$ cat src/rtl/multicycle_ctrl_seq_if.sv
// Handshake/bus bundle between the multi-cycle sequencer and the datapath.
// The master side drives instruction/flag inputs; the slave (sequencer) drives PC and controls.
interface multicycle_ctrl_seq_if;
   logic        start;
   logic [31:0] ins;
   logic        zero;
   logic [31:0] branch;
   logic [31:0] jTarget;
   logic [31:0] PCin;
   logic        RegWrite;
   logic        ALUSrc;
   logic        MemRead;
   logic        MemWrite;
   logic        Mem2Reg;
   logic [2:0]  op;
   logic        busy;
   logic        done;
   logic        illegal;
   logic [15:0] retired;

   modport master (
      output start, ins, zero, branch, jTarget,
      input  PCin, RegWrite, ALUSrc, MemRead, MemWrite, Mem2Reg, op, busy, done, illegal,
             retired
   );

   modport slave (
      input  start, ins, zero, branch, jTarget,
      output PCin, RegWrite, ALUSrc, MemRead, MemWrite, Mem2Reg, op, busy, done, illegal,
             retired
   );
endinterface

$ cat src/rtl/multicycle_ctrl_seq.sv
// Multi-cycle RISC-V control sequencer: owns the PC and steps FETCH..WB one instruction at a time.
// Optional bne support is enabled by defining MULTICYCLE_CTRL_SEQ_BNE_EN.
module multicycle_ctrl_seq #(
   parameter logic [31:0] RESET_PC = 32'h28
) (
   input logic                 clk,
   input logic                 rst_n,
   multicycle_ctrl_seq_if.slave bus
);

   typedef enum logic [2:0] {
      StIdle, StFetch, StDecode, StExec, StMem, StWb, StHalt
   } state_e;

   typedef enum logic [2:0] {
      ClsAlu, ClsLoad, ClsStore, ClsBeq, ClsBne, ClsJal
   } cls_e;

   state_e      state_q;
   cls_e        cls_q;
   logic [31:0] pc_q, ir_q, npc_q;
   logic [2:0]  op_q;
   logic        alusrc_q, m2r_q, memread_q, memwrite_q, regwrite_q;
   logic        busy_q, done_q, illegal_q;
   logic [15:0] retired_q;

   logic [6:0]  opcode;
   logic [2:0]  funct3;
   logic [6:0]  funct7;
   logic        dec_ok, dec_zero, dec_alusrc, dec_m2r;
   logic [2:0]  dec_op;
   cls_e        dec_cls;
   logic [31:0] npc_exec;

   assign opcode = ir_q[6:0];
   assign funct3 = ir_q[14:12];
   assign funct7 = ir_q[31:25];

   always_comb begin
      dec_ok     = 1'b1;
      dec_zero   = (ir_q == 32'h0);
      dec_op     = 3'b010;
      dec_alusrc = 1'b0;
      dec_m2r    = 1'b0;
      dec_cls    = ClsAlu;
      case (opcode)
         7'h33: begin
            case (funct3)
               3'b000: begin
                  if (funct7 == 7'h00)      dec_op = 3'b010;
                  else if (funct7 == 7'h20) dec_op = 3'b110;
                  else                      dec_ok = 1'b0;
               end
               3'b110:  dec_op = 3'b001;
               3'b111:  dec_op = 3'b000;
               default: dec_ok = 1'b0;
            endcase
         end
         7'h13: begin
            dec_alusrc = 1'b1;
            dec_ok     = (funct3 == 3'b000);
         end
         7'h03: begin
            dec_alusrc = 1'b1;
            dec_m2r    = 1'b1;
            dec_cls    = ClsLoad;
            dec_ok     = (funct3 == 3'b010);
         end
         7'h23: begin
            dec_alusrc = 1'b1;
            dec_cls    = ClsStore;
            dec_ok     = (funct3 == 3'b010);
         end
         7'h63: begin
            dec_op = 3'b110;
            if (funct3 == 3'b000) dec_cls = ClsBeq;
`ifdef MULTICYCLE_CTRL_SEQ_BNE_EN
            else if (funct3 == 3'b001) dec_cls = ClsBne;
`endif
            else dec_ok = 1'b0;
         end
         7'h6F: begin
            dec_alusrc = 1'b1;
            dec_cls    = ClsJal;
         end
         default: dec_ok = 1'b0;
      endcase
   end

   // zero/branch/jTarget are only meaningful at the EXEC exit edge
   always_comb begin
      npc_exec = pc_q + 32'd4;
      case (cls_q)
         ClsBeq:  if (bus.zero)  npc_exec = pc_q + (bus.branch << 2);
         ClsBne:  if (!bus.zero) npc_exec = pc_q + (bus.branch << 2);
         ClsJal:  npc_exec = pc_q + (bus.jTarget << 2);
         default: npc_exec = pc_q + 32'd4;
      endcase
   end

   always_ff @(posedge clk or negedge rst_n) begin
      if (!rst_n) begin
         state_q    <= StIdle;
         cls_q      <= ClsAlu;
         pc_q       <= RESET_PC;
         ir_q       <= '0;
         npc_q      <= '0;
         op_q       <= 3'b010;
         alusrc_q   <= 1'b0;
         m2r_q      <= 1'b0;
         memread_q  <= 1'b0;
         memwrite_q <= 1'b0;
         regwrite_q <= 1'b0;
         busy_q     <= 1'b0;
         done_q     <= 1'b0;
         illegal_q  <= 1'b0;
         retired_q  <= '0;
      end else begin
         unique case (state_q)
            StIdle: begin
               if (bus.start) begin
                  state_q <= StFetch;
                  busy_q  <= 1'b1;
               end
            end
            StFetch: begin
               ir_q    <= bus.ins;
               state_q <= StDecode;
            end
            StDecode: begin
               if (dec_zero || !dec_ok) begin
                  state_q   <= StHalt;
                  busy_q    <= 1'b0;
                  done_q    <= 1'b1;
                  illegal_q <= !dec_zero;
               end else begin
                  state_q  <= StExec;
                  cls_q    <= dec_cls;
                  op_q     <= dec_op;
                  alusrc_q <= dec_alusrc;
                  m2r_q    <= dec_m2r;
               end
            end
            StExec: begin
               npc_q <= npc_exec;
               case (cls_q)
                  ClsLoad: begin
                     state_q   <= StMem;
                     memread_q <= 1'b1;
                  end
                  ClsStore: begin
                     state_q    <= StMem;
                     memwrite_q <= 1'b1;
                  end
                  ClsBeq, ClsBne: begin
                     state_q   <= StFetch;
                     pc_q      <= npc_exec;
                     retired_q <= retired_q + 16'd1;
                  end
                  default: begin
                     state_q    <= StWb;
                     regwrite_q <= 1'b1;
                  end
               endcase
            end
            StMem: begin
               memread_q  <= 1'b0;
               memwrite_q <= 1'b0;
               if (cls_q == ClsLoad) begin
                  state_q    <= StWb;
                  regwrite_q <= 1'b1;
               end else begin
                  state_q   <= StFetch;
                  pc_q      <= npc_q;
                  retired_q <= retired_q + 16'd1;
               end
            end
            StWb: begin
               regwrite_q <= 1'b0;
               state_q    <= StFetch;
               pc_q       <= npc_q;
               retired_q  <= retired_q + 16'd1;
            end
            StHalt: state_q <= StHalt;
            default: state_q <= StIdle;
         endcase
      end
   end

   assign bus.PCin     = pc_q;
   assign bus.RegWrite = regwrite_q;
   assign bus.ALUSrc   = alusrc_q;
   assign bus.MemRead  = memread_q;
   assign bus.MemWrite = memwrite_q;
   assign bus.Mem2Reg  = m2r_q;
   assign bus.op       = op_q;
   assign bus.busy     = busy_q;
   assign bus.done     = done_q;
   assign bus.illegal  = illegal_q;
   assign bus.retired  = retired_q;

endmodule

$ cat src/flat_wrapper.sv
// flat-port wrapper written by rule: the top's interface ports become plain ports
module multicycle_ctrl_seq_flat 
#(
   parameter logic [31:0] RESET_PC = 32'h28
)
  (clk, rst_n, bus_start, bus_ins, bus_zero, bus_branch, bus_jTarget, bus_PCin, bus_RegWrite, bus_ALUSrc, bus_MemRead, bus_MemWrite, bus_Mem2Reg, bus_op, bus_busy, bus_done, bus_illegal, bus_retired);
  multicycle_ctrl_seq_if bus_i ();
  input logic clk;
  input logic rst_n;
  input wire logic [$bits(bus_i.start)-1:0] bus_start;
  input wire logic [$bits(bus_i.ins)-1:0] bus_ins;
  input wire logic [$bits(bus_i.zero)-1:0] bus_zero;
  input wire logic [$bits(bus_i.branch)-1:0] bus_branch;
  input wire logic [$bits(bus_i.jTarget)-1:0] bus_jTarget;
  output wire logic [$bits(bus_i.PCin)-1:0] bus_PCin;
  output wire logic [$bits(bus_i.RegWrite)-1:0] bus_RegWrite;
  output wire logic [$bits(bus_i.ALUSrc)-1:0] bus_ALUSrc;
  output wire logic [$bits(bus_i.MemRead)-1:0] bus_MemRead;
  output wire logic [$bits(bus_i.MemWrite)-1:0] bus_MemWrite;
  output wire logic [$bits(bus_i.Mem2Reg)-1:0] bus_Mem2Reg;
  output wire logic [$bits(bus_i.op)-1:0] bus_op;
  output wire logic [$bits(bus_i.busy)-1:0] bus_busy;
  output wire logic [$bits(bus_i.done)-1:0] bus_done;
  output wire logic [$bits(bus_i.illegal)-1:0] bus_illegal;
  output wire logic [$bits(bus_i.retired)-1:0] bus_retired;
  assign bus_i.start = bus_start;
  assign bus_i.ins = bus_ins;
  assign bus_i.zero = bus_zero;
  assign bus_i.branch = bus_branch;
  assign bus_i.jTarget = bus_jTarget;
  assign bus_PCin = bus_i.PCin;
  assign bus_RegWrite = bus_i.RegWrite;
  assign bus_ALUSrc = bus_i.ALUSrc;
  assign bus_MemRead = bus_i.MemRead;
  assign bus_MemWrite = bus_i.MemWrite;
  assign bus_Mem2Reg = bus_i.Mem2Reg;
  assign bus_op = bus_i.op;
  assign bus_busy = bus_i.busy;
  assign bus_done = bus_i.done;
  assign bus_illegal = bus_i.illegal;
  assign bus_retired = bus_i.retired;
  multicycle_ctrl_seq #(.RESET_PC(RESET_PC)) u_core (.clk(clk), .rst_n(rst_n), .bus(bus_i));
endmodule
$ cat config.mk
export PLATFORM = asap7
export DESIGN_NAME = multicycle_ctrl_seq_flat
export DESIGN_NICKNAME = d
export VERILOG_FILES = /design/src/rtl/multicycle_ctrl_seq_if.sv /design/src/rtl/multicycle_ctrl_seq.sv /design/src/flat_wrapper.sv
export SDC_FILE = /design/constraint.sdc
export NUM_CORES = 1
export LEC_CHECK = 0
export BUFFER_PORTS_ARGS = -buffer_cell BUFx2_ASAP7_75t_R
export CAP_MARGIN = 20
export CORE_AREA = 1.5 1.5 21.7 21.9
export CORNER = TC
export CTS_BUF_LIST = BUFx4_ASAP7_75t_R
export DETAILED_ROUTE_END_ITERATION = 10
export DIE_AREA = 0 0 23.2 23.4
export PLACE_DENSITY_LB_ADDON = 0.05
export SLEW_MARGIN = 10
export SYNTH_ARGS = -nofsm -noshare
export SYNTH_HDL_FRONTEND = slang
export SYNTH_SLANG_ARGS = --single-unit
$ cat constraint.sdc
# times in ps, capacitances in fF
create_clock -name clk -period 590 [get_ports clk]
set_clock_uncertainty 20 [all_clocks]
set_input_delay 88.5 -clock clk [delete_from_list [all_inputs] [get_ports clk]]
set_output_delay 88.5 -clock clk [all_outputs]
set_load 0.5 [all_outputs]
$ cat asap7_excerpts/config.mk
# Some lines of asap7/config.mk
# The design's config.mk overrides what is set with ?=.
export DONT_USE_CELLS          = *x1p*_ASAP7* *xp*_ASAP7*
export DONT_USE_CELLS          += SDF* ICG*
export MIN_ROUTING_LAYER       ?= M2
export MIN_CLK_ROUTING_LAYER   ?= M4
export MAX_ROUTING_LAYER       ?= M7
$ cat asap7_excerpts/tech.lef
# Some lines of asap7/lef/asap7_tech_1x_201209.lef
LAYER M1
  TYPE ROUTING ;
  DIRECTION VERTICAL ;
  PITCH 0.036 ;
  WIDTH 0.018 ;
END M1
LAYER M2
  TYPE ROUTING ;
  DIRECTION HORIZONTAL ;
  WIDTH 0.018 ;
  PITCH 0.045 0.036 ;
END M2
LAYER M3
  TYPE ROUTING ;
  DIRECTION VERTICAL ;
  PITCH 0.036 ;
  WIDTH 0.018 ;
END M3
LAYER M4
  TYPE ROUTING ;
  DIRECTION HORIZONTAL ;
  PITCH 0.048 ;
  WIDTH 0.024 ;
END M4
LAYER M5
  TYPE ROUTING ;
  DIRECTION VERTICAL ;
  PITCH 0.048 ;
  WIDTH 0.024 ;
END M5
LAYER M6
  TYPE ROUTING ;
  DIRECTION HORIZONTAL ;
  PITCH 0.064 ;
  WIDTH 0.032 ;
END M6
LAYER M7
  TYPE ROUTING ;
  DIRECTION VERTICAL ;
  PITCH 0.064 ;
  WIDTH 0.032 ;
  TYPE ROUTING ;
  DIRECTION VERTICAL ;
END M7
# Some lines of asap7/lef/asap7sc7p5t_28_R_1x_220121a.lef
SITE asap7sc7p5t
  CLASS CORE ;
  SIZE 0.054 BY 0.270 ;
END asap7sc7p5t
$ cat asap7_excerpts/setRC.tcl
# Some lines of asap7/setRC.tcl
# kohm/um and fF/um, for estimates until the routed wires are extracted.
set_layer_rc -layer M2 -resistance 4.62311E-02 -capacitance 1.84542E-01
set_layer_rc -layer M3 -resistance 3.63251E-02 -capacitance 1.53955E-01
set_layer_rc -layer M4 -resistance 2.03083E-02 -capacitance 1.89434E-01
set_layer_rc -layer M5 -resistance 1.93005E-02 -capacitance 1.71593E-01
set_layer_rc -layer M6 -resistance 1.18619E-02 -capacitance 1.76146E-01
set_layer_rc -layer M7 -resistance 1.25311E-02 -capacitance 1.47030E-01
set_wire_rc -signal -resistance 3.23151E-02 -capacitance 1.73323E-01
set_wire_rc -clock -resistance 5.13971E-02 -capacitance 1.44549E-01
$ cat asap7_excerpts/cells.lib
/* Parts of the Liberty data used for synthesis and timing (excerpt, values as in the source).
   Cells: for some kinds of gate, the type with the most instances after synthesis of the first run.
   It also covers part of the worst setup path after synthesis of the first run. Some of that path's
   arcs have their delay table, with only the index points near the path's slews and loads. Where
   several tables fit an arc's edges, the slowest sets its delay; tables that set no delay on this
   path are left out. Units and nominal conditions, the same in each file, are given once. Other
   cells, attributes and tables are omitted. */
/* asap7/lib/NLDM/asap7sc7p5t_AO_RVT_TT_nldm_211120.lib.gz */
library (asap7sc7p5t_AO_RVT_TT_nldm_211120) {
  delay_model : table_lookup;
  capacitive_load_unit (1,ff);
  leakage_power_unit : "1pW";
  time_unit : "1ps";
  voltage_unit : "1V";
  input_threshold_pct_fall : 50;
  input_threshold_pct_rise : 50;
  nom_temperature : 25;
  nom_voltage : 0.7;
  output_threshold_pct_fall : 50;
  output_threshold_pct_rise : 50;
  slew_lower_threshold_pct_fall : 10;
  slew_lower_threshold_pct_rise : 10;
  slew_upper_threshold_pct_fall : 90;
  slew_upper_threshold_pct_rise : 90;
  operating_conditions (PVT_0P7V_25C) {
    process : 1;
    temperature : 25;
    voltage : 0.7;
  }
  lu_table_template (delay_template_7x7_x1) {
    variable_1 : input_net_transition;
    variable_2 : total_output_net_capacitance;
  }
  cell (AO21x1_ASAP7_75t_R) {
    area : 0.08748;
    leakage_power () {
      value : 121.333;
    }
    pin (Y) {
      direction : output;
      function : "(A1 * A2) + (B)";
    }
    pin (A1) {
      direction : input;
      capacitance : 0.556025;
    }
    pin (A2) {
      direction : input;
      capacitance : 0.57002;
    }
    pin (B) {
      direction : input;
      capacitance : 0.570737;
    }
  }
  cell (AO22x2_ASAP7_75t_R) {
    area : 0.1458;
    pin (Y) {
      direction : output;
      function : "(A1 * A2) + (B1 * B2)";
      timing () {
        related_pin : "B1";
        timing_sense : positive_unate;
        timing_type : combinational;
        when : "(!A1 * A2 * B2)";
        cell_fall (delay_template_7x7_x1) {
          index_1 ("5, 10, 20");
          index_2 ("1.44, 2.88");
          values ( \
            "26.075, 29.6046", \
            "27.6212, 31.1223", \
            "30.5679, 34.0833" \
          );
        }
      }
    }
    pin (A1) {
      direction : input;
      capacitance : 0.510194;
    }
    pin (A2) {
      direction : input;
      capacitance : 0.558678;
    }
    pin (B1) {
      direction : input;
      capacitance : 0.546109;
    }
    pin (B2) {
      direction : input;
      capacitance : 0.584891;
    }
  }
}
/* asap7/lib/NLDM/asap7sc7p5t_SEQ_RVT_TT_nldm_220123.lib */
library (asap7sc7p5t_SEQ_RVT_TT_nldm_220123) {
  lu_table_template (delay_template_7x7) {
    variable_1 : input_net_transition;
    variable_2 : total_output_net_capacitance;
  }
  cell (DFFASRHQNx1_ASAP7_75t_R) {
    area : 0.37908;
    leakage_power () {
      value : 288.555;
    }
    pin (QN) {
      direction : output;
      function : "IQN";
      timing () {
        related_pin : "CLK";
        timing_sense : non_unate;
        timing_type : rising_edge;
        cell_fall (delay_template_7x7) {
          index_1 ("5, 10");
          index_2 ("2.88, 5.76, 11.52");
          values ( \
            "67.2161, 80.6453, 102.26", \
            "68.9454, 82.3745, 103.994" \
          );
        }
      }
    }
    pin (CLK) {
      direction : input;
      capacitance : 0.462899;
    }
    pin (D) {
      direction : input;
      capacitance : 0.561679;
    }
    pin (RESETN) {
      direction : input;
      capacitance : 0.73979;
    }
    pin (SETN) {
      direction : input;
      capacitance : 1.07945;
    }
    ff (IQN,IQNN) {
      clear : "!SETN";
      clocked_on : "CLK";
      next_state : "!D";
      preset : "!RESETN";
    }
  }
}
/* asap7/lib/NLDM/asap7sc7p5t_SIMPLE_RVT_TT_nldm_211120.lib.gz */
library (asap7sc7p5t_SIMPLE_RVT_TT_nldm_211120) {
  lu_table_template (delay_template_7x7_x1) {
    variable_1 : input_net_transition;
    variable_2 : total_output_net_capacitance;
  }
  cell (AND2x2_ASAP7_75t_R) {
    area : 0.08748;
    leakage_power () {
      value : 149.786;
    }
    pin (Y) {
      direction : output;
      function : "(A * B)";
    }
    pin (A) {
      direction : input;
      capacitance : 0.483326;
    }
    pin (B) {
      direction : input;
      capacitance : 0.526322;
    }
  }
  cell (AND3x1_ASAP7_75t_R) {
    area : 0.08748;
    pin (Y) {
      direction : output;
      function : "(A * B * C)";
      timing () {
        related_pin : "B";
        timing_sense : positive_unate;
        timing_type : combinational;
        cell_fall (delay_template_7x7_x1) {
          index_1 ("20, 40");
          index_2 ("0.72, 1.44");
          values ( \
            "19.7583, 22.4385", \
            "24.8667, 27.6454" \
          );
        }
      }
    }
    pin (A) {
      direction : input;
      capacitance : 0.589755;
    }
    pin (B) {
      direction : input;
      capacitance : 0.553015;
    }
    pin (C) {
      direction : input;
      capacitance : 0.55229;
    }
  }
  cell (OR2x2_ASAP7_75t_R) {
    area : 0.08748;
    pin (Y) {
      direction : output;
      function : "(A) + (B)";
      timing () {
        related_pin : "B";
        timing_sense : positive_unate;
        timing_type : combinational;
        cell_fall (delay_template_7x7_x1) {
          index_1 ("5, 10, 20");
          index_2 ("2.88, 5.76");
          values ( \
            "26.1801, 31.8515", \
            "27.5225, 33.2169", \
            "30.7461, 36.4453" \
          );
        }
      }
    }
    pin (A) {
      direction : input;
      capacitance : 0.506717;
    }
    pin (B) {
      direction : input;
      capacitance : 0.520764;
    }
  }
  cell (OR3x1_ASAP7_75t_R) {
    area : 0.08748;
    pin (Y) {
      direction : output;
      function : "(A) + (B) + (C)";
      timing () {
        related_pin : "C";
        timing_sense : positive_unate;
        timing_type : combinational;
        cell_fall (delay_template_7x7_x1) {
          index_1 ("20, 40");
          index_2 ("2.88, 5.76");
          values ( \
            "40.6799, 50.9759", \
            "44.4442, 54.7112" \
          );
        }
      }
    }
    pin (A) {
      direction : input;
      capacitance : 0.591509;
    }
    pin (B) {
      direction : input;
      capacitance : 0.553062;
    }
    pin (C) {
      direction : input;
      capacitance : 0.553348;
    }
  }
  cell (OR5x1_ASAP7_75t_R) {
    area : 0.11664;
    pin (Y) {
      direction : output;
      function : "(A) + (B) + (C) + (D) + (E)";
      timing () {
        related_pin : "B";
        timing_sense : positive_unate;
        timing_type : combinational;
        cell_fall (delay_template_7x7_x1) {
          index_1 ("40, 80");
          index_2 ("1.44, 2.88");
          values ( \
            "52.3407, 59.5825", \
            "60.2643, 67.7799" \
          );
        }
      }
    }
    pin (A) {
      direction : input;
      capacitance : 0.516661;
    }
    pin (B) {
      direction : input;
      capacitance : 0.469667;
    }
    pin (C) {
      direction : input;
      capacitance : 0.468006;
    }
    pin (D) {
      direction : input;
      capacitance : 0.468636;
    }
    pin (E) {
      direction : input;
      capacitance : 0.505944;
    }
  }
  cell (XNOR2x2_ASAP7_75t_R) {
    area : 0.16038;
    leakage_power () {
      value : 236.537;
    }
    pin (Y) {
      direction : output;
      function : "(A * B) + (!A * !B)";
    }
    pin (A) {
      direction : input;
      capacitance : 0.972655;
    }
    pin (B) {
      direction : input;
      capacitance : 0.940348;
    }
  }
}
* After elaboration in Yosys (flattened, before gate mapping)
Index checks and enable logic that the tools add are counted.
** Storage, ports and cells
- Flip-flop bits (word level) :: 129
- Bits of input ports :: 100
- Logic and storage cells :: 108
** Cells by class
- Add/subtract/negate cells :: 4
- Equal/unequal tests :: 29
- Muxes and demuxes :: 36
- Bitwise operators :: 1
- Reduce and logical (&&, ||, !) cells :: 23
** Operators by type and width (count)
- case mux 32 bit (3 select lines) :: 2
- 2-to-1 mux 32 bit :: 4
- adder 32 bit :: 2
- case mux 16 bit (3 select lines) :: 1
- adder 32 x 3 -> 32 bit, second input constant :: 1
- zero test 32 bit :: 1
- 2-to-1 mux 16 bit :: 2
- equality test 3 bit, second input constant :: 7
- equality test 7 x 6 -> 1 bit, second input constant :: 3
- case mux 3 bit (7 select lines) :: 1
- adder 16 x 1 -> 16 bit, second input constant :: 1
- equality test 3 x 2 -> 1 bit, second input constant :: 5
- 2-to-1 mux 3 bit :: 5
- equality test 7 bit, second input constant :: 2
- case mux 3 bit (2 select lines) :: 2
- case mux 3 bit (4 select lines) :: 1
- 2-to-1 mux 1 bit :: 10
- inequality test 2 x 1 -> 1 bit, second input constant :: 5
- case mux 3 bit (3 select lines) :: 1
- AND reduction 3 bit :: 3
- case mux 1 bit (2 select lines) :: 4
- AND reduction 2 bit :: 4
- OR reduction 2 bit :: 4
- OR reduction 4 bit :: 2
- 14 further kinds :: 20

* Logic depth before layout (Yosys ltp)
Gate-level depths: netlist of the first run.
- Word-level depth :: 9
- Mapped depth :: 13
- Gate-level depth less buffers :: 12

* Least setup slack after synthesis of the first run
No wires, ideal clock.
- Path kind :: register -> register
- From :: register u_core.pc_q[3] (netlist: u_core.bus.PCin[3])
- To :: register u_core.npc_q[28]
- Library setup time :: 8.5 ps
- Arrival time :: 496.1 ps
- Setup slack :: 65.4 ps
- Cell stages (with the launch flop) :: 11
- Buffers on the path :: 0
- Clock period less this slack :: 524.6 ps
- Cell sequence :: DFFASRHQNx1 -> OR5x1 -> OR4x1 -> OR5x1 -> OR3x1 -> OR4x1 -> OR2x2 -> AND3x1 -> OR5x1 -> AO211x2 -> AO22x2
** On the way
- Cells in the longest elaborated chain, start to end :: 3
- Elaborated cells between the ends (all ways) :: 6
- Those cells by class :: add/sub: 3; mux: 3
** Ends and longest elaborated chain
- from (decl) :: RTL line multicycle_ctrl_seq.sv:21 : logic [31:0] pc_q, ir_q, npc_q;
- from (signal assigned) :: RTL line multicycle_ctrl_seq.sv:157 : pc_q <= npc_exec;
- from (signal assigned) :: RTL line multicycle_ctrl_seq.sv:174 : pc_q <= npc_q;
- from (signal assigned) :: RTL line multicycle_ctrl_seq.sv:181 : pc_q <= npc_q;
- adder 32 bit or adder 32 x 3 -> 32 bit (tied branches)
- 2-to-1 mux 32 bit, on equally long branches :: RTL line multicycle_ctrl_seq.sv:95, multicycle_ctrl_seq.sv:94
- case mux 32 bit (3 select lines) (*) :: RTL line multicycle_ctrl_seq.sv:93 : case (cls_q)
- to (signal assigned) :: RTL line multicycle_ctrl_seq.sv:145 : npc_q <= npc_exec;
- to (decl) :: RTL line multicycle_ctrl_seq.sv:21
Mark *: on every way between the ends. The rest lies on a longest branch, timed or not.
A chain may end at the register's enable or synchronous reset.

* Worst setup path after layout of the first run
- From :: register u_core.pc_q[2] (netlist: u_core.bus.PCin[2])
- To :: register u_core.npc_q[28]
The elaborated chain is that of the path after synthesis.

* Cells and area after synthesis of the first run, for the excerpt's cell types
** Cells by type
- AO21x1 :: count 133, total area 11.635 um^2
- DFFASRHQNx1 :: count 129, total area 48.901 um^2
- AND2x2 :: count 101, total area 8.835 um^2
- XNOR2x2 :: count 99, total area 15.878 um^2
- AND3x1 :: count 51, total area 4.461 um^2
- OR2x2 :: count 49, total area 4.287 um^2
- OR3x1 :: count 38, total area 3.324 um^2
- OR5x1 :: count 6, total area 0.700 um^2
- AO22x2 :: count 1, total area 0.146 um^2
- types not in the excerpt (33) :: count 675, total area 70.013 um^2
- all cells :: count 1282, total area 168.180 um^2

* Cell delays on the worst setup path before layout of the first run
No wires, ideal clock.
** Start of the path
- Path kind :: register -> register
- Launch clock arrival :: 0.0 ps
** Arc by arc
- DFFASRHQNx1 :: pins CLK to QN, transitions rise to fall, slew at the input 0.0 ps, fanout 7, load 5.94 fF, cell delay 79.6 ps
- OR5x1 :: pins B to Y, transitions fall to fall, slew at the input 57.5 ps, fanout 4, load 2.56 fF, cell delay 61.6 ps
- OR4x1 :: pins C to Y, transitions fall to fall, slew at the input 29.9 ps, fanout 7, load 4.47 fF, cell delay 57.7 ps
- OR5x1 :: pins C to Y, transitions fall to fall, slew at the input 38.9 ps, fanout 4, load 2.65 fF, cell delay 60.5 ps
- OR3x1 :: pins C to Y, transitions fall to fall, slew at the input 30.1 ps, fanout 4, load 2.97 fF, cell delay 42.9 ps
- OR4x1 :: pins D to Y, transitions fall to fall, slew at the input 26.8 ps, fanout 2, load 1.51 fF, cell delay 45.1 ps
- OR2x2 :: pins B to Y, transitions fall to fall, slew at the input 19.8 ps, fanout 5, load 4.11 fF, cell delay 33.1 ps
- AND3x1 :: pins B to Y, transitions fall to fall, slew at the input 20.7 ps, fanout 1, load 0.47 fF, cell delay 19.0 ps
- OR5x1 :: pins D to Y, transitions fall to fall, slew at the input 6.9 ps, fanout 1, load 0.86 fF, cell delay 46.0 ps
- AO211x2 :: pins C to Y, transitions fall to fall, slew at the input 17.2 ps, fanout 2, load 1.11 fF, cell delay 25.2 ps
- AO22x2 :: pins B1 to Y, transitions fall to fall, slew at the input 9.7 ps, fanout 1, load 0.56 fF, cell delay 25.4 ps
** End of the path
- Arrival time :: 496.1 ps
- Required time :: 561.5 ps
- Setup slack :: 65.4 ps

==> impl_metrics.csv, run 1 <==
group,metric,value,unit
status,status,"finished, final reports clean",
setup_path,path_max_fanout,7,
power,p_total,0.00206,W
setup_path,endpoint_kind,"register",
sta,max_freq,1.86,GHz
die,core_area,408,um2
sta,fin_tns_setup,0,ps
sta,finalSetupViolCount,0,
detailed_routing,routed_wl,4360,um
clock_network,cts.sinks,129,
placed_design,dpl.hpwl,3460,um
power,max-vdd-ir-drop,0.00235,V
die,die_height,23.4,um
die,die_x,23.2,um
detailed_routing,vias,13200,
detailed_routing,dr.pass1.iters,4,
logic_synthesis,syn_area_per_cell,0.131,um2
clock_network,cts_resized,0,
placed_design,placed_cells_incl_taps,1667,
setup_path,crit_required,638,ps
logic_synthesis,netlist_instances,1282,
layout,diodes,0,
die,num_io_pins,159,
logic_synthesis,ys_seq_elements,129,
placed_design,io_buffers,154,
setup_path,rrSetupSlack,52,ps
setup_path,r2r-start,"u_core.bus.PCin[2]",
setup_path,start_kind,"register",
layout,instances_no_fill,1699,
layout,nets,1637,
layout,area_growth,12.4,%
layout,finalInstanceArea,189,um2
power,power_per_cell_area,10900,nW/um2
detailed_routing,via_per_inst,7.77,
die,rows,75,
setup_path,reg2regPathDepth,10,
logic_synthesis,ys_seq_area_share,29.1,%
placed_design,place_congestion,0.564,
layout,drive_gt1_share,42.6,%
clock_network,htree_levels,4,
global_routing,grt_pass1_vias,12100,
logic_synthesis,yosysUniqueCellTypes,42,
power,p_leak,141,nW
setup_path,worst-endpoint-arrival,586,ps
placed_design,dp_slack,57.4,ps
clock_network,ctsLongestPathBuffers,2,
detailed_routing,drtAntennaViolNets,0,
sta,finalHoldViolations,0,
die,start_util,41.2,%
clock_network,cts_tree,"done",
logic_synthesis,synth.area.top_cells,"DFFASRHQNx1 (29%), XNOR2x2 (9.4%), AO21x1 (6.9%)",
global_routing,grt.total_usage,9.47,%
clock_network,path_clk_slew,22,ps
detailed_routing,drc,0,
sta,finalWorstSetupSlack,52.1,ps
worst_hold_path,min-delay-path-class,"in -> async",
sta,fin_crit_sh,91.2,%
global_routing,grt_pass1_wl,6640,um
logic_synthesis,ys_warn_count,1,
sta,rsz0062_at_grt,"false",
run,maxCapViolCount,0,
logic_synthesis,synth_top_area_share,29.1,%
clock_network,insertion_delay,76,ps
setup_path,reg2reg_to,"u_core.npc_q[28]",
detailed_routing,wl_per_cell,2.57,um
global_routing,grt_max_degree,66,
clock_network,numCtsBuffers,17,
sta,worst_pin_slew,252,ps
setup_path,crit_type,"reg -> reg",
placed_design,dpl-instance-area,186,um2
detailed_routing,drt_iter0_drc,239,
sta,drv_slew,0,
sta,min_period,538,ps
clock_network,clock-root-buffer,"BUFx4",
die,dieArea,543,um2
logic_synthesis,yosysTopAreaCell,"DFFASRHQNx1",
clock_network,postCtsSetupRepairBufs,0,
logic_synthesis,syn_area,168,um2
clock_network,ctsHoldBuffers,0,
global_routing,grt_overflow,0,
sta,relSlewSlack,21.3,%
==> registers in the layout, indices dropped and copies added, names as in the netlist <==
name	flops
u_core.bus.Mem2Reg	1
u_core.ir_q	32
u_core.bus.ALUSrc	1
u_core.bus.retired	16
u_core.bus.busy	1
u_core.state_q	3
u_core.bus.MemWrite	1
u_core.bus.RegWrite	1
u_core.bus.MemRead	1
u_core.cls_q	3
u_core.bus.done	1
u_core.npc_q	32
u_core.bus.illegal	1
u_core.bus.op	3
u_core.bus.PCin	32
==> stage by stage <==
stage	util [%]	hold slack [ps]
after floorplan	-	33.8
after global placement	45.7	36.1
after detailed placement	45.7	36.3
after CTS	46.4	6.90
after global routing	46.4	0.844
final	46.4	4.73
==> where the power goes <==
part	internal, W	switching, W	total, W
combinational	0.000721	0.000651	0.00137
sequential	0.000398	0.000127	0.000525
clock	0.0000618	0.000101	0.000163
total	0.00118	0.000879	0.00206
==> synth_stat cells <==
master       instances
AND2x2             101
AND3x1              51
AND4x1              15
AND5x1               3
AO211x2              3
AO21x1             133
AO221x1             28
AO222x2              5
AO22x1              16
AO22x2               1
AO31x2               3
AO32x1              15
AOI211x1             4
AOI21x1             27
AOI221x1             4
AOI22x1              8
BUFx2               69
BUFx3                1
DFFASRHQNx1        129
FAx1                 1
INVx1               97
MAJx2               25
NAND2x1             74
NAND3x1              5
NOR2x1              52
NOR3x1               3
OA211x2             53
OA21x2              64
OA221x2              1
OA222x2              1
OA22x2               5
OA31x2               7
OAI21x1             25
OAI22x1              8
OR2x2               49
OR3x1               38
OR4x1               16
OR5x1                6
TIEHIx1              1
XNOR2x1              2
XNOR2x2             99
XOR2x2              34
==> cell families (layout without fill, tap and decap cells) <==
logic type / Yosys count / in the layout / synth area share, %
compound gates: 411 / 411 / 28.1
xor+xnor: 135 / 135 / 12.9
fa+ha+maj: 26 / 26 / 2.07
buf+inv: 167 / 306 / 5.57
flops: 129 / 129 / 29.1
other cells: 1 / 129 / 0.0260
simple gates: 413 / 413 / 22.3
==> metal layers <==
metal / GRT usage [%] / vias to the layer above / wire (um)
M6: 0 / 0 / 0
M1: - / 4906 / -
M2: 21.6 / 7615 / 1730
M4: 2.00 / 123 / 260
M5: 2.06 / 0 / 129
M7: 0 / - / 0
M3: 20.2 / 550 / 2240
==> worst max-delay path, stage by stage, from the launching register on <==
cell and delay, ps:
DFFASRHQNx1 86, OR5x1 64, OR4x1 51, OR5x1 61, OR3x1 46, OR4x1 46, OR2x2 35, AND3x1 20
OR5x1 47, AO211x2 26, AO22x2 26
==> placed cells by master, fill, tap and decap left out, types with 9 or more instances in the layout <==
cell,netlist,layout
XNOR2x2,99,99
INVx2,0,9
OA211x2,53,53
NOR2x1,52,52
NAND2x1,74,74
AO32x1,15,15
AO21x1,133,133
OR3x1,38,38
TIEHIx1,1,129
DFFASRHQNx1,129,129
OA21x2,64,64
BUFx2,69,153
AO221x1,28,28
INVx1,97,97
OR4x1,16,16
AO22x1,16,16
AND3x1,51,51
AND2x2,101,101
OR2x2,49,49
AOI21x1,27,27
XOR2x2,34,34
MAJx2,25,25
BUFx3,1,23
BUFx4,0,19
AND4x1,15,15
OAI21x1,25,25
==> layout make-up <==
class | instances | area, um2
well taps | 150 | 4.37
clock buffers | 18 | 1.84
flip-flops and latches | 129 | 48.9
clock inverters | 14 | 0.948
repair buffers | 177 | 13.3
inverters | 97 | 4.24
tie cells | 129 | 5.64
multi-input cells | 985 | 110
fillers | 2310 | 219
==> worst max path at each step <==
stage,startpoint,end,slack [ps]
after CTS,u_core.bus.PCin[2],u_core.npc_q[29],53
after global placement,u_core.bus.PCin[2],u_core.npc_q[29],58
after floorplan,u_core.bus.PCin[3],u_core.npc_q[28],65
after global routing,u_core.bus.PCin[2],u_core.npc_q[29],40
after detailed placement,u_core.bus.PCin[2],u_core.npc_q[29],57
final,u_core.bus.PCin[2],u_core.npc_q[28],52
Power figures use the tool's default switching activity.
==> run 2: changes to the inputs <==
==> constraint.sdc (replaced) <==
# times in ps, capacitances in fF
create_clock -name clk -period 590 [get_ports clk]
set_clock_uncertainty 20 [all_clocks]
set_input_delay 147.5 -clock clk [delete_from_list [all_inputs] [get_ports clk]]
set_output_delay 147.5 -clock clk [all_outputs]
set_load 0.5 [all_outputs]
==> impl_metrics.csv, run 2 (same netlist as run 1, synthesis figures left out) <==
group,metric,value,unit
status,status,"finished, final reports clean",
sta,min_period,544,ps
clock_network,clock-root-buffer,"BUFx4",
clock_network,htree_levels,4,
setup_path,crit_family,"simple AND/OR/NAND/NOR gates",
die,core_area,408,um2
clock_network,cts.sinks,129,
setup_path,worst-endpoint-arrival,581,ps
clock_network,postCtsSetupRepairBufs,0,
layout,area_growth,12.7,%
global_routing,grt_overflow,0,
sta,max_freq,1.84,GHz
setup_path,slowest_delay,75,ps
clock_network,cts_resized,0,
clock_network,path_clk_slew,26,ps
detailed_routing,drtAntennaViolNets,0,
layout,n_fill_cell,2272,
die,num_io_pins,159,
setup_path,start_kind,"register",
detailed_routing,vias,13000,
layout,diodes,0,
setup_path,slowest_stage,"DFFASRHQNx1",
sta,fin_crit_sh,92.2,%
clock_network,insertion_delay,77,ps
sta,rsz0062_at_grt,"false",
layout,layout.cells.most_common,"BUFx2",
worst_hold_path,min-delay-path-class,"reg -> reg",
detailed_routing,routed_wl,4330,um
setup_path,crit_chain,"OR5x1 -> OR4x1 -> OR5x1 -> OR3x1 -> OR4x1 -> OR2x2 -> XNOR2x1 -> AND2x2 -> AO221x1 -> OA31x2",
power,max-vdd-ir-drop,0.00256,V
die,start_util,41.2,%
power,p_leak,142,nW
global_routing,grt.total_usage,9.35,%
power,power_per_cell_area,10900,nW/um2
sta,fin_tns_setup,0,ps
clock_network,numCtsBuffers,17,
setup_path,crit_required,627,ps
layout,nets,1639,
setup_path,crit_type,"reg -> reg",
sta,worst_pin_slew,250,ps
clock_network,ctsHoldBuffers,0,
layout,layout_common_cells,"BUFx2 (153), AO21x1 (133), DFFASRHQNx1 (129), TIEHIx1 (129), AND2x2 (101)",
sta,finalSetupViolCount,0,
die,die_x,23.2,um
die,rows,75,
detailed_routing,drc,0,
global_routing,grt_pass1_wl,6540,um
detailed_routing,via_per_inst,7.63,
sta,drv_slew,0,
detailed_routing,wl_per_cell,2.54,um
die,die_height,23.4,um
clock_network,ctsLongestPathBuffers,2,
placed_design,dpl.hpwl,3440,um
run,maxCapViolCount,0,
sta,relSlewSlack,21.8,%
detailed_routing,drt_iter0_drc,363,
setup_path,path_max_fanout,7,
global_routing,grt_pass1_vias,11900,
detailed_routing,dr.pass1.iters,3,
die,dieArea,543,um2
layout,drive_gt1_share,42.7,%
power,p_total,0.00207,W
global_routing,grt_max_degree,76,
setup_path,crit_buf_inv,0,
setup_path,endpoint_kind,"register",
placed_design,place_congestion,0.568,
clock_network,cts_tree,"done",
placed_design,io_buffers,154,
sta,finalHoldViolations,0,
==> run 2: final cells by class <==
cell class / count / area [um2] / share of cell area, %
Multi-Input combinational cell: 985 / 110 / 58.0
Clock buffer: 17 / 1.74 / 0.915
Clock inverter: 15 / 1.17 / 0.615
Timing Repair Buffer: 179 / 13.6 / 7.18
Sequential cell: 129 / 48.9 / 25.8
Inverter: 97 / 4.24 / 2.24
Tap cell: 150 / 4.37 / 2.31
Tie cell: 129 / 5.64 / 2.98
==> run 2: path summary, 6_finish.rpt <==
kind	from	end	slack (ps)	cells after the start
hold / removal	u_core.bus.op[0]	u_core.bus.op[0]	36	1
setup / recovery	u_core.bus.PCin[2]	u_core.npc_q[29]	46	10
min in group asynchronous	rst_n	u_core.bus.retired[15]	67	1
max in group asynchronous	rst_n	u_core.ir_q[6]	326	2
hold reg to reg	u_core.bus.op[0]	u_core.bus.op[0]	36	1
setup reg to reg	u_core.bus.PCin[2]	u_core.npc_q[29]	46	10
==> run 2: power by group <==
| group | leakage, nW | switching, W | internal (W) | total [W] |
|---|---|---|---|---|
| Clock | 3.31 | 0.000106 | 0.0000616 | 0.000167 |
| Combinational | 116 | 0.000657 | 0.000725 | 0.00138 |
| Sequential | 22.6 | 0.000120 | 0.000398 | 0.000518 |
==> run 2: stage by stage <==
| stage | setup slack, ps | instance area [um2] | util [%] | hold slack (ps) | cells |
|---|---|---|---|---|---|
| floorplan | 65.4 | 174 | - | 33.8 | 1410 |
| global placement | 30.3 | 187 | 45.8 | 36.0 | 1669 |
| detailed placement | 26.9 | 187 | 45.8 | 36.8 | 1669 |
| CTS | 47.6 | 190 | 46.5 | 36.1 | 1701 |
| global route | 32.6 | 190 | 46.5 | 37.1 | 1701 |
| finish | 46.2 | 190 | 46.5 | 35.7 | 1701 |
==> run 2: worst reg2reg max path, delay by kind of cell (launching register included) <==
family / cells / stage delay [ps]
DFF: 1 / 75
AOI/OAI and AO/OA: 2 / 63
xor gates and xnor gates: 1 / 20
and+or+nand+nor: 7 / 348
==> run 2: routing by layer <==
layer / wire length, um / part of all wire [%] / GRT usage, %
M7: 0 / 0 / 0
M2: 1730 / 40 / 21.1
M3: 2230 / 51 / 20.0
M5: 136 / 3.1 / 2.13
M6: 0 / 0 / 0
M4: 232 / 5.4 / 2.04
==> run 3: changes to the inputs <==
CELL_PAD_IN_SITES_DETAIL_PLACEMENT = 0   (was default)
CELL_PAD_IN_SITES_GLOBAL_PLACEMENT = 2   (was default)
CORE_AREA = 1.5 1.5 22.2 22.4   (was 1.5 1.5 21.7 21.9)
CTS_CLUSTER_SIZE = 20   (was default)
DIE_AREA = 0 0 23.7 23.9   (was 0 0 23.2 23.4)
==> impl_metrics.csv, run 3 (same netlist as run 1, synthesis figures left out) <==
group,metric,value,unit
clock_network,numCtsBuffers,17,
detailed_routing,wl_per_cell,2.62,um
placed_design,placed_cells_incl_taps,1674,
sta,finalHoldViolations,0,
layout,drive_gt1_share,42.7,%
clock_network,insertion_delay,77,ps
placed_design,dpl-instance-area,187,um2
die,start_util,39.6,%
worst_hold_path,min_path_cells,1,
sta,fin_tns_setup,0,ps
setup_path,reg2regPathDepth,10,
layout,seq_area,48.9,um2
setup_path,r2r-start,"u_core.bus.PCin[6]",
layout,layout.cells.most_common,"BUFx2",
status,status,"finished, final reports clean",
clock_network,clock-root-buffer,"BUFx4",
clock_network,ctsHoldBuffers,0,
clock_network,postCtsSetupRepairBufs,0,
setup_path,endpoint_kind,"register",
layout,n_fill_cell,2358,
detailed_routing,vias,13000,
power,p_switching,0.000874,W
clock_network,htree_levels,4,
placed_design,io_buffers,154,
sta,fin_crit_sh,91.1,%
setup_path,start_kind,"register",
power,switching_share,42.4,%
die,die_x,23.7,um
clock_network,ctsLongestPathBuffers,2,
setup_path,slowest_stage,"DFFASRHQNx1",
setup_path,worst-endpoint-arrival,575,ps
layout,diodes,0,
power,p_leak,142,nW
power,intPower,0.00119,W
global_routing,grt_overflow,0,
sta,max_freq,1.86,GHz
die,core_area,424,um2
worst_hold_path,min_from,"u_core.bus.done",
sta,holdWs,35.8,ps
die,dieArea,566,um2
clock_network,path_clk_slew,22,ps
die,die_height,23.9,um
global_routing,grt_max_degree,66,
layout,finalInstanceArea,189,um2
global_routing,grt_pass1_wl,6750,um
sta,drv_slew,0,
die,num_io_pins,159,
power,power_per_cell_area,10900,nW/um2
sta,min_period,537,ps
setup_path,slowest_delay,65,ps
worst_hold_path,min-delay-path-class,"reg -> reg",
setup_path,crit_type,"reg -> reg",
detailed_routing,via_per_inst,7.66,
detailed_routing,routed_wl,4470,um
setup_path,reg2reg_to,"u_core.npc_q[29]",
sta,finalSetupViolCount,0,
power,comb_power_share,67.4,%
global_routing,grt.total_usage,9.42,%
placed_design,place_congestion,0.576,
layout,area_growth,12.6,%
setup_path,path_max_fanout,7,
clock_network,cts.sinks,129,
layout,instances_no_fill,1704,
layout,layout_common_cells,"BUFx2 (153), AO21x1 (133), DFFASRHQNx1 (129), TIEHIx1 (129), AND2x2 (101)",
sta,worst_pin_slew,248,ps
clock_network,cts_tree,"done",
worst_hold_path,hold_end,"u_core.bus.done",
detailed_routing,dr.pass1.iters,4,
layout,nets,1642,
sta,relSlewSlack,22.5,%
run,maxCapViolCount,0,
power,seqPwrFrac,25.0,%
power,max-vdd-ir-drop,0.00342,V
layout,multi_input_area,110,um2
sta,rsz0062_at_grt,"false",
clock_network,cts_resized,0,
global_routing,grt_pass1_vias,12000,
setup_path,rrSetupSlack,53,ps
setup_path,crit_chain,"OR5x1 -> OR4x1 -> OR5x1 -> OR3x1 -> OR4x1 -> OR2x2 -> XNOR2x1 -> AND2x2 -> AO221x1 -> OA31x2",
power,p_clk_share,7.6,%
detailed_routing,drtAntennaViolNets,0,
placed_design,dpl.hpwl,3530,um
detailed_routing,drc,0,
die,rows,76,
detailed_routing,drt_iter0_drc,306,
setup_path,crit_required,628,ps
## run 3: cell type report
cell class,instances,share of cell area [%]
inverter,97,2.24
tie,129,2.98
multi-input combinational,985,58.0
sequential,129,25.8
tap,152,2.34
timing repair buffer,182,7.26
clock buffer,19,1.02
clock inverter,11,0.346
## run 3: how the worst max path moves through the flow
| stage | end | start | slack, ps | cells past startpoint |
|---|---|---|---|---|
| floorplan | u_core.npc_q[28] | u_core.bus.PCin[3] | 65 | 10 |
| global placement | u_core.bus.PCin[22] | bus_jTarget[0] | 25 | 12 |
| detailed placement | u_core.bus.PCin[22] | bus_jTarget[0] | 23 | 12 |
| CTS | u_core.npc_q[29] | u_core.bus.PCin[6] | 51 | 10 |
| global route | u_core.npc_q[29] | u_core.bus.PCin[6] | 38 | 10 |
| finish | u_core.npc_q[29] | u_core.bus.PCin[6] | 53 | 10 |
## run 3: power by group through the flow
stage	combinational, W	sequential (W)	clock (W)
floorplan	0.00122	0.000474	0
global placement	0.00139	0.000524	0
detailed placement	0.00139	0.000524	0
CTS	0.00140	0.000517	0.000159
global route	0.00146	0.000525	0.000169
finish	0.00139	0.000516	0.000156
## run 3: metrics by stage
stage | utilization, % | setup slack, ps | total power (W)
global route | 44.6 | 37.9 | 0.00215
CTS | 44.6 | 51.5 | 0.00207
global placement | 44.0 | 25.4 | 0.00192
detailed placement | 44.0 | 23.4 | 0.00192
finish | 44.6 | 52.6 | 0.00206
floorplan | - | 65.4 | 0.00169
## run 3: worst max-delay path: cells and delay by family, from the launching register on
family | cells | cell delay [ps]
xor+xnor | 1 | 21
simple gates | 7 | 348
compound gates | 2 | 61
flops | 1 | 65
## run 3: routing by layer
metal	vias up	routed length, um	track usage, %
M1	4914	-	-
M2	7511	1800	21.4
M3	509	2250	19.9
M4	115	273	2.45
M5	0	139	1.90
M6	0	0	0
M7	-	0	0
